`config.mk`:
```
export PLATFORM = asap7
export DESIGN_NAME = mc_control
export DESIGN_NICKNAME = d
export VERILOG_FILES = /design/src/rtl/mc_control.sv
export SDC_FILE = /design/constraint.sdc
export NUM_CORES = 1
export LEC_CHECK = 0
export BUFFER_PORTS_ARGS = -buffer_cell BUFx2_ASAP7_75t_R
export CORE_ASPECT_RATIO = 1.25
export CORE_MARGIN = 1
export CORE_UTILIZATION = 35
export CORNER = TC
export CTS_BUF_LIST = BUFx8_ASAP7_75t_R
export DETAILED_ROUTE_END_ITERATION = 10
export GPL_ROUTABILITY_DRIVEN = 0
export PLACE_DENSITY = 0.73
export SYNTH_ARGS = -nofsm -noshare
export SYNTH_HDL_FRONTEND = slang
export SYNTH_SLANG_ARGS = --single-unit
```
`constraint.sdc`:
```
# times in ps, capacitances in fF
create_clock -name clk -period 600 [get_ports clk]
set_input_delay 120 -clock clk [delete_from_list [all_inputs] [get_ports clk]]
set_output_delay 120 -clock clk [all_outputs]
set_load 0.5 [all_outputs]
```
`src/rtl/mc_control.sv`:
```
// Multi-cycle main control FSM for the MIPS datapath.
// Moore-decoded datapath strobes per state; bad_op flags an unsupported opcode in DECODE.
//
// state  | meaning
// -------+-----------------------------------------------
// IDLE   | after reset, all strobes low
// FETCH  | read instruction, PC <= PC+4 when memory ready
// DECODE | register read, branch target into ALUOut
// MEMADR | effective address computation for LW/SW
// MEMRD  | data memory read, wait for ready
// MEMWB  | load write-back from MDR
// MEMWR  | data memory write, wait for ready
// REXEC  | R-type ALU operation
// RWB    | R-type write-back
// BEQ    | branch compare and conditional PC update
// JUMP   | unconditional jump
// LINK   | balrz: link PC into rd, branch to rs if zero
module mc_control (
    input  logic       clk,
    input  logic       rst_n,
    input  logic [5:0] op,
    input  logic       balrz,
    input  logic       mem_ready,
    output logic       pcwrite,
    output logic       pcwritecond,
    output logic       iord,
    output logic       memread,
    output logic       memwrite,
    output logic       irwrite,
    output logic       regwrite,
    output logic       regdst,
    output logic       memtoreg,
    output logic       link_sel,
    output logic       alusrca,
    output logic [1:0] alusrcb,
    output logic       aluop1,
    output logic       aluop0,
    output logic [1:0] pcsource,
    output logic [3:0] state_o,
    output logic       bad_op
);

    localparam logic [5:0] OP_RTYPE = 6'b000000;
    localparam logic [5:0] OP_LW    = 6'b100011;
    localparam logic [5:0] OP_SW    = 6'b101011;
    localparam logic [5:0] OP_BEQ   = 6'b000100;
    localparam logic [5:0] OP_J     = 6'b000010;

    localparam logic [3:0] S_IDLE   = 4'd0;
    localparam logic [3:0] S_FETCH  = 4'd1;
    localparam logic [3:0] S_DECODE = 4'd2;
    localparam logic [3:0] S_MEMADR = 4'd3;
    localparam logic [3:0] S_MEMRD  = 4'd4;
    localparam logic [3:0] S_MEMWB  = 4'd5;
    localparam logic [3:0] S_MEMWR  = 4'd6;
    localparam logic [3:0] S_REXEC  = 4'd7;
    localparam logic [3:0] S_RWB    = 4'd8;
    localparam logic [3:0] S_BEQ    = 4'd9;
    localparam logic [3:0] S_JUMP   = 4'd10;
    localparam logic [3:0] S_LINK   = 4'd11;

    logic [3:0] state;
    logic [3:0] state_next;

    // State register; reset lands in IDLE so every strobe drops at once.
    always_ff @(posedge clk or negedge rst_n) begin
        if (!rst_n) state <= S_IDLE;
        else        state <= state_next;
    end

    // Next-state decode; unused encodings fall back to IDLE.
    always_comb begin
        state_next = S_IDLE;
        case (state)
            S_IDLE:   state_next = S_FETCH;
            S_FETCH:  state_next = mem_ready ? S_DECODE : S_FETCH;
            S_DECODE: begin
                case (op)
                    OP_LW, OP_SW: state_next = S_MEMADR;
                    OP_RTYPE:     state_next = S_REXEC;
                    OP_BEQ:       state_next = S_BEQ;
                    OP_J:         state_next = S_JUMP;
                    default:      state_next = S_FETCH;
                endcase
            end
            S_MEMADR: state_next = (op == OP_LW) ? S_MEMRD : S_MEMWR;
            S_MEMRD:  state_next = mem_ready ? S_MEMWB : S_MEMRD;
            S_MEMWB:  state_next = S_FETCH;
            S_MEMWR:  state_next = mem_ready ? S_FETCH : S_MEMWR;
            S_REXEC:  state_next = balrz ? S_LINK : S_RWB;
            S_RWB:    state_next = S_FETCH;
            S_BEQ:    state_next = S_FETCH;
            S_JUMP:   state_next = S_FETCH;
            S_LINK:   state_next = S_FETCH;
            default:  state_next = S_IDLE;
        endcase
    end

    // Output decode; FETCH gates its register writes on memory ready so a stalled
    // fetch never latches a stale instruction or advances the PC twice.
    always_comb begin
        pcwrite     = 1'b0;
        pcwritecond = 1'b0;
        iord        = 1'b0;
        memread     = 1'b0;
        memwrite    = 1'b0;
        irwrite     = 1'b0;
        regwrite    = 1'b0;
        regdst      = 1'b0;
        memtoreg    = 1'b0;
        link_sel    = 1'b0;
        alusrca     = 1'b0;
        alusrcb     = 2'b00;
        aluop1      = 1'b0;
        aluop0      = 1'b0;
        pcsource    = 2'b00;
        bad_op      = 1'b0;
        case (state)
            S_FETCH: begin
                memread = 1'b1;
                alusrcb = 2'b01;
                irwrite = mem_ready;
                pcwrite = mem_ready;
            end
            S_DECODE: begin
                alusrcb = 2'b11;
                bad_op  = !((op == OP_LW) || (op == OP_SW) || (op == OP_RTYPE) ||
                            (op == OP_BEQ) || (op == OP_J));
            end
            S_MEMADR: begin
                alusrca = 1'b1;
                alusrcb = 2'b10;
            end
            S_MEMRD: begin
                memread = 1'b1;
                iord    = 1'b1;
            end
            S_MEMWB: begin
                regwrite = 1'b1;
                memtoreg = 1'b1;
            end
            S_MEMWR: begin
                memwrite = 1'b1;
                iord     = 1'b1;
            end
            S_REXEC: begin
                alusrca = 1'b1;
                aluop1  = 1'b1;
            end
            S_RWB: begin
                regwrite = 1'b1;
                regdst   = 1'b1;
            end
            S_BEQ: begin
                alusrca     = 1'b1;
                aluop0      = 1'b1;
                pcwritecond = 1'b1;
                pcsource    = 2'b01;
            end
            S_JUMP: begin
                pcwrite  = 1'b1;
                pcsource = 2'b10;
            end
            S_LINK: begin
                regwrite    = 1'b1;
                regdst      = 1'b1;
                link_sel    = 1'b1;
                pcwritecond = 1'b1;
                pcsource    = 2'b11;
                aluop0      = 1'b1;
                alusrca     = 1'b1;
            end
            default: ;
        endcase
    end

    assign state_o = state;

endmodule

```
==> results of run 1 <==
-- power by group --
part	internal [mW]	switching, mW	leakage [nW]
combinational	0.0360	0.0219	7.98
sequential	0.0110	0.0116	0.647
clock	0.0168	0.00347	0.716
-- per-stage QoR --
stage	cell area [um2]	worst slack, ps	hold WS [ps]	power (mW)	utilization (%)
final	11.37	203.9	71.87	0.1008	52.63
after global routing	11.37	193.0	72.10	0.1052	52.63
after CTS	11.37	203.2	71.87	0.1020	52.63
after detailed placement	10.85	224.2	114.6	0.08163	50.20
after global placement	10.85	225.7	113.6	0.08103	50.20
after floorplan	8.004	268.4	92.17	0.06574	-
-- layout by cell type (no fill, tap or decap) --
master / n
INVx2: 2
NOR3x1: 2
NOR2x1: 3
TIEHIx1: 4
AND2x2: 4
AO21x2: 1
DFFASRHQNx1: 4
AND4x1: 2
OAI21x1: 2
INVx3: 1
AO22x1: 2
AND2x4: 1
AO221x1: 1
OA21x2: 2
XOR2x2: 1
INVx1: 6
AND3x4: 1
AOI21x1: 1
NAND2x1: 2
OR2x2: 1
AND3x1: 12
OR3x1: 2
OR4x1: 2
XOR2x1: 1
BUFx8: 3
OA211x2: 2
AO21x1: 6
BUFx2: 31
-- layer usage --
metal,global-route usage (%),up-vias,part of all wire (%),wire length (um)
M1,-,303,-,-
M2,8.703,359,27,48
M3,9.928,49,48,85
M4,2.786,15,15,26
M5,3.891,0,8.5,15
M6,0,0,0,0
M7,0,-,0,0
-- worst paths after layout --
kind / start / end / slack [ps] / cells past startpoint
setup reg to reg: state_o[1] / state_o[2] / 349 / 5
setup / recovery: state_o[0] / pcwrite / 204 / 5
hold reg to reg: state_o[3] / state_o[1] / 113 / 1
hold / removal: rst_n / state_o[0] / 72 / 1
max in group asynchronous: rst_n / state_o[2] / 515 / 1
min in group clk: state_o[3] / state_o[1] / 113 / 1
-- kinds of logic (layout without fill, tap and decap cells) --
group	after synthesis	after routing	synth area share, %
xor gates and xnor gates	2	2	4.259
and+or+nand+nor	32	32	40.37
AOI/OAI and AO/OA	17	17	23.15
other	1	4	0.5556
DFF	4	4	19.26
buffers and inverters	15	43	12.41
-- layout make-up --
type / instances / area share (%)
clock buffer: 3 / 4.615
inverter: 9 / 3.974
multi-input combinational: 51 / 46.92
sequential: 4 / 13.33
tap: 38 / 9.744
tie: 4 / 1.538
timing repair buffer: 31 / 19.87
==> run_results.csv, run 1 <==
group,metric,value,unit
timing,fin_crit_sh,66.01,%
cts,cts.htree.levels,1,
critical_path,cp-end-kind,"output pin",
die,rows,19,
cells_and_area,final_nets,114,
timing,hold_violations,0,
synthesis,syn_area,7.873,um2
pwr,power_density,8862,nW/um2
timing,final-max-slew-violation-count,0,
critical_path,start_kind,"flop",
timing,final-setup-viol-count,0,
critical_path,path_buf_inv,2,
critical_path,cp_top_family,"flip-flops",
global_route,grt_overflow,0,
die,fp.dieW,6.242,um
critical_path,crit_fanout,13,
routing,drc,0,
die,core,21.61,um2
cells_and_area,fill_cells,145,
place,portBuffers,31,
die,die_height,7.303,um
place,dpl.hpwl,150.4,um
pwr,ir_drop,0.002310,V
global_route,first_global_vias,717,
cts,cts_root_buf,"BUFx8",
routing,avgRoutedWirePerCell,1.257,um
synthesis,yosysTopAreaCellShare,19.26,%
cells_and_area,multi_input_area,5.336,um2
critical_path,crit_slowest_cell,"DFFASRHQNx1",
die,io_pins,32,
cells_and_area,n_antenna_cell,0,
timing,worst_pin_slew,115.9,ps
cells_and_area,drive_above_1_share,49.02,%
cells_and_area,layout.cells.non_filler,140,
timing,period_needed,396.1,ps
cts,clkTransAtPathRegs,9,ps
synthesis,yosysSeqAreaShare,19.26,%
global_route,grtUsageTotal,5.110,%
cts,clockBufferDepth,2,
timing,skew,0.4590,ps
synthesis,synth.largest_area_cell,"DFFASRHQNx1",
critical_path,cp.required,480,ps
cells_and_area,largest_reg_flops,4,
cts,holdBufCountCts,0,
synthesis,synth_common_cells,"12 x AND3x1, 6 x AO21x1, 6 x INVx1",
cts,clk_latency,40,ps
synthesis,synth_top_flop_cell,"DFFASRHQNx1",
cts,tritoncts,"built",
synthesis,synthTopCellsByArea,"DFFASRHQNx1 19%, AND3x1 13%, AO21x1 6.7%",
timing,rsz0062_at_grt,"no",
synthesis,ys_ff_latch,4,
cells_and_area,regArea,1.516,um2
cts,cts_buffers,3,
routing,dr.pass1.iters,3,
cells_and_area,area_growth,44.45,%
timing,timing.setup.tns,0,ps
global_route,grt_start_max_net_pins,15,
synthesis,synthDistinctLibCells,29,
critical_path,crit_arrival,276,ps
die,start_util,36.44,%
cts,cts.sinks,4,
synthesis,yosysWarnings,1,
die,dieArea,45.59,um2
routing,drtIter0Drc,19,
place,placed_cells,137,
synthesis,async_flop_share,100.0,%
critical_path,max_stage_delay,102,ps
cts,postCtsSetupRepairBufs,0,
routing,via_count,726,
critical_path,path_cells,"INVx2 -> AND3x1 -> AO21x1 -> AND2x2 -> BUFx2",
job,maxCapViolations,0,
pwr,p_leak,9.347,nW
outcome,status,"finished, final reports clean",
routing,drt-total-wl,176,um
synthesis,postSynthAreaPerCell,0.1109,um2
critical_path,criticalPathCategory,"reg2out",
routing,drtAntennaViolNets,0,
cts,cts-resized-gates,0,
synthesis,syn_inst,71,
timing,slew-limit-headroom,63.77,%
hold_path,hp-class,"in2async",
global_route,grt_pass1_wl,287,um
routing,viasPerCell,5.186,
synthesis,synth_most_common_cell,"AND3x1",
timing,max_freq,2525,MHz
(Power assumes the default switching activity.)
==> run 2: changes to the inputs <==
Settings changed: ABC_AREA set to 1.
Clock period 600 ps to 364 ps, I/O delays scaled along.
==> run 2 against run 1 <==
Effect of this change:
- synthesized cell count up 15%
- via count rose by 0.28%
- final area grew 16%
- global-route usage down 0.12 points
- power is 110% higher
- sequential power is 68% higher
- synthesized area grew 24%
- critical path depth rose by 1
- flip-flop and latch count stayed put
- highest routed layer unchanged
==> run_results.csv, run 2 <==
group,metric,value,unit
cells_and_area,largest_reg_flops,4,
global_route,grt_pass1_wl,335,um
die,core,26.64,um2
cells_and_area,multi_input_area,6.619,um2
timing,final-max-slew-violation-count,0,
timing,hold_violations,0,
timing,rsz0062_at_grt,"no",
global_route,first_global_vias,810,
critical_path,cp.required,291,ps
timing,worst_pin_slew,98.06,ps
cts,cts_root_buf,"BUFx8",
routing,dr.pass1.iters,2,
pwr,total_power,0.2068,mW
routing,drtIter0Drc,1,
pwr,power_density,15640,nW/um2
die,start_util,36.73,%
synthesis,async_flop_share,100.0,%
routing,viasPerCell,4.667,
cts,cts_buffers,3,
synthesis,ys_ff_latch,4,
global_route,grt_overflow,0,
pwr,p_leak,10.93,nW
routing,drc,0,
cts,cts-resized-gates,0,
cells_and_area,n_antenna_cell,0,
critical_path,reg2reg_depth,5,
synthesis,synthDistinctLibCells,25,
routing,drt-total-wl,183,um
critical_path,max_stage_delay,95,ps
critical_path,path_buf_inv,2,
cells_and_area,final_cell_mix,"31 x BUFx2, 8 x NOR2x1, 8 x NAND2x1",
synthesis,postSynthAreaPerCell,0.1193,um2
die,rows,21,
critical_path,path_cells,"NAND2x2 -> INVx4 -> NAND2x2 -> NOR2x2 -> AO21x2 -> BUFx2",
critical_path,cp_top_family,"flip-flops",
global_route,grtUsageTotal,4.987,%
synthesis,yosysTopAreaCellShare,15.50,%
cells_and_area,layout.cells.non_filler,156,
cts,postCtsSetupRepairBufs,0,
die,dieArea,53.22,um2
cts,clkTransAtPathRegs,9,ps
cells_and_area,final_nets,126,
die,io_pins,32,
critical_path,ff2ff_setup_slack,125,ps
timing,final-setup-viol-count,0,
critical_path,crit_fanout,6,
synthesis,syn_area,9.783,um2
critical_path,start_kind,"flop",
routing,via_count,728,
routing,drtAntennaViolNets,0,
timing,fin_crit_sh,94.74,%
synthesis,yosysSeqAreaShare,15.50,%
timing,max_freq,2900,MHz
timing,whs,24.43,ps
pwr,ir_drop,0.005083,V
critical_path,worst_path_most_repeated_cell,"NAND2x2",
cells_and_area,final_common_cell,"BUFx2",
hold_path,hp-class,"in2async",
cts,clockBufferDepth,2,
timing,period_needed,344.8,ps
global_route,grt_start_max_net_pins,8,
job,maxCapViolations,0,
critical_path,criticalPathCategory,"reg2out",
cells_and_area,area_growth,35.17,%
cts,holdBufCountCts,0,
synthesis,synth_top_flop_cell,"DFFASRHQNx1",
critical_path,cp-end-kind,"output pin",
synthesis,yosysWarnings,1,
cells_and_area,drive_above_1_share,51.75,%
timing,skew,0.4694,ps
cts,cts.sinks,4,
place,dpl.hpwl,172.1,um
outcome,status,"finished, final reports clean",
critical_path,worstReg2RegEnd,"state_o[2]",
synthesis,syn_inst,82,
place,portBuffers,31,
die,fp.dieW,6.728,um
cts,tritoncts,"built",
place,placed_cells,153,
critical_path,r2r_start,"state_o[1]",
synthesis,synthTopCellsByArea,"DFFASRHQNx1 15%, NOR3x1 8.2%, NAND2x1 7.2%",
cells_and_area,fill_cells,161,
critical_path,crit_slowest_cell,"DFFASRHQNx1",
synthesis,synth_common_cells,"8 x NAND2x1, 8 x NOR2x1, 6 x INVx1, 5 x AOI21x1, 5 x NOR3x1",
synthesis,synth.largest_area_cell,"DFFASRHQNx1",
die,die_height,7.910,um
cts,cts.htree.levels,1,
cells_and_area,regArea,1.516,um2
timing,slew-limit-headroom,69.36,%
routing,avgRoutedWirePerCell,1.173,um
cts,clk_latency,40,ps
critical_path,crit_arrival,272,ps
timing,timing.setup.tns,0,ps
-- run 2: worst register-to-register path: cells and delay by family, from the launching register on --
family	cells	stage delay (ps)
flops	1	95
compound gates	2	35
simple gates	3	103
-- run 2: cell families after synthesis --
logic type | share of synthesized area (%)
AO/OA/AOI/OAI | 16.54
buffers and inverters | 16.39
flip-flops | 15.50
other | 0.4471
AND/OR/NAND/NOR | 51.12
-- run 2: how the worst max path moves through the flow --
stage / startpoint / endpoint / slack, ps / cells past startpoint
6_report: state_o[3] / pcwrite / 19 / 6
5_1_grt: state_o[3] / pcwrite / 11 / 6
4_1_cts: state_o[3] / pcwrite / 18 / 6
3_5_place_dp: state_o[3] / pcwrite / 62 / 6
3_3_place_gp: state_o[3] / pcwrite / 65 / 6
2_1_floorplan: state_o[2] / pcwrite / 95 / 5
-- run 2: metrics by stage --
stage                     util (%)  setup WS, ps  cell area (um2)
after floorplan                  -         95.22            9.914
after global placement       47.67         64.51            12.70
after detailed placement     47.67         62.23            12.70
after CTS                    49.64         18.39            13.22
after global routing         49.64         10.82            13.22
final                        49.64         19.16            13.22
-- run 2: layout make-up --
cell class | instances | share of cell area, %
clock buffer | 3 | 3.969
inverter | 14 | 6.836
multi-input combinational | 58 | 50.05
sequential | 4 | 11.47
tap | 42 | 9.261
tie | 4 | 1.323
timing repair buffer | 31 | 17.09
-- run 2: report_power, final --
group / internal, mW / leakage [nW] / switching (mW)
sequential: 0.0202 / 0.662 / 0.0180
combinational: 0.0593 / 9.55 / 0.0757
clock: 0.0277 / 0.716 / 0.00588
-- run 2: per-layer routing --
metal	vias up	wire length [um]	track usage (%)
M1	314	-	-
M2	362	58	9.044
M3	39	93	10.45
M4	13	21	1.890
M5	0	10	2.988
M6	0	0	0
M7	-	0	0
==> run 3: changes to the inputs <==
Settings changed: ABC_AREA 1 to unset, PLACE_DENSITY 0.73 to 0.76, RECOVER_POWER set to 50.
==> run 3 against run 2 <==
Effect of this change:
- critical path depth shrank 1
- register-to-register slack lost 14 ps
- sequential share of layout area grew 1.7 points
- die area shrank 14%
==> run_results.csv, run 3 (synthesis results as in run 1) <==
group,metric,value,unit
timing,final-setup-viol-count,0,
timing,hold_violations,0,
pwr,power_density,14620,nW/um2
die,dieArea,45.59,um2
cts,cts_root_buf,"BUFx8",
critical_path,cp.required,291,ps
cts,cts_buffers,3,
critical_path,crit_arrival,272,ps
cts,cts.sinks,4,
critical_path,worst_path_most_repeated_cell,"AND3x1",
cts,cts-resized-gates,0,
critical_path,cp_top_family,"flip-flops",
die,start_util,36.44,%
timing,skew,0.5168,ps
critical_path,crit_slowest_cell,"DFFASRHQNx1",
routing,drt-total-wl,192,um
pwr,ir_drop,0.003348,V
critical_path,cp-end-kind,"output pin",
timing,final-max-slew-violation-count,0,
cells_and_area,largest_reg_flops,4,
die,io_pins,32,
timing,fin_crit_sh,94.66,%
cts,holdBufCountCts,0,
die,core,21.61,um2
global_route,grt_pass1_wl,299,um
routing,dr.pass1.iters,2,
critical_path,crit_fanout,11,
timing,rsz0062_at_grt,"no",
critical_path,max_stage_delay,99,ps
die,die_height,7.303,um
cts,clkTransAtPathRegs,9,ps
place,dpl.hpwl,159.6,um
cells_and_area,n_antenna_cell,0,
timing,max_freq,2902,MHz
critical_path,path_cells,"INVx3 -> AND3x1 -> AND2x4 -> AND3x1 -> BUFx2",
cts,clk_latency,40,ps
critical_path,path_buf_inv,2,
timing,period_needed,344.6,ps
critical_path,criticalPathCategory,"reg2out",
routing,avgRoutedWirePerCell,1.343,um
routing,drtIter0Drc,2,
routing,drtAntennaViolNets,0,
timing,slew-limit-headroom,66.54,%
global_route,grt_overflow,0,
cells_and_area,final_nets,117,
cells_and_area,layout.cells.non_filler,143,
global_route,grtUsageTotal,5.213,%
cts,cts.htree.levels,1,
cts,clockBufferDepth,2,
cells_and_area,drive_above_1_share,47.62,%
routing,viasPerCell,5.580,
cells_and_area,area_growth,45.74,%
place,placed_cells,140,
global_route,grt_start_max_net_pins,14,
job,maxCapViolations,0,
routing,via_count,798,
timing,worst_pin_slew,107.1,ps
place,portBuffers,31,
global_route,first_global_vias,723,
die,fp.dieW,6.242,um
cts,tritoncts,"built",
routing,drc,0,
critical_path,start_kind,"flop",
cells_and_area,final_common_cell,"BUFx2",
outcome,status,"finished, final reports clean",
cells_and_area,final_cell_mix,"32 x BUFx2, 13 x AND3x1, 8 x INVx1",
pwr,p_leak,9.572,nW
critical_path,ff2ff_setup_slack,111,ps
die,rows,19,
timing,timing.setup.tns,0,ps
cts,postCtsSetupRepairBufs,0,
hold_path,hp-class,"in2async",
[run 3: power by group]
group          switching, mW  internal, mW  leakage [nW]  total (mW)
Combinational         0.0447        0.0602          8.21       0.105
Clock                0.00563        0.0277         0.716      0.0333
Sequential            0.0114        0.0181         0.647      0.0296
Total                 0.0617         0.106          9.57       0.168
[run 3: through the flow]
stage | setup slack, ps | power (mW) | cell area, um2 | hold WS (ps) | utilization, %
3_5_place_dp | 70.61 | 0.1385 | 11.11 | 67.72 | 51.42
5_1_grt | 11.03 | 0.1748 | 11.47 | 24.63 | 53.10
2_1_floorplan | 121.1 | 0.1084 | 8.004 | 51.64 | -
6_report | 19.43 | 0.1677 | 11.47 | 24.75 | 53.10
4_1_cts | 26.02 | 0.1723 | 11.63 | 24.76 | 53.85
3_3_place_gp | 72.51 | 0.1385 | 11.11 | 67.73 | 51.42
[run 3: final cells by class]
cell class | count | area, um2
fill | 129 | 10.13
multi-input combinational | 51 | 5.220
timing repair buffer | 34 | 2.508
sequential | 4 | 1.516
tap | 38 | 1.108
clock buffer | 3 | 0.5249
inverter | 9 | 0.4228
tie | 4 | 0.1750
[run 3: worst reg2reg max path, stage delays in order, from the launching register on]
cell	delay, ps
DFFASRHQNx1	99
INVx3	30
AND3x1	37
AND2x4	25
AND4x1	30
AO21x2	17
[run 3: final timing paths]
check	from	to	cells after the start
max	state_o[1]	bad_op	5
min	rst_n	state_o[1]	1
max reg2reg	state_o[1]	state_o[2]	5
min reg2reg	state_o[3]	state_o[1]	2
max in group asynchronous	rst_n	state_o[3]	1
min in group clk	op[1]	state_o[2]	4
[run 3: layer usage]
| layer | GRT usage [%] | share of wire, % | vias to the layer above | wire (um) |
|---|---|---|---|---|
| M1 | - | - | 307 | - |
| M6 | 0 | 0 | 0 | 0 |
| M5 | 2.724 | 6.3 | 0 | 12 |
| M3 | 10.72 | 51 | 48 | 98 |
| M7 | 0 | 0 | - | 0 |
| M2 | 9.342 | 32 | 424 | 62 |
| M4 | 2.786 | 9.4 | 19 | 18 |
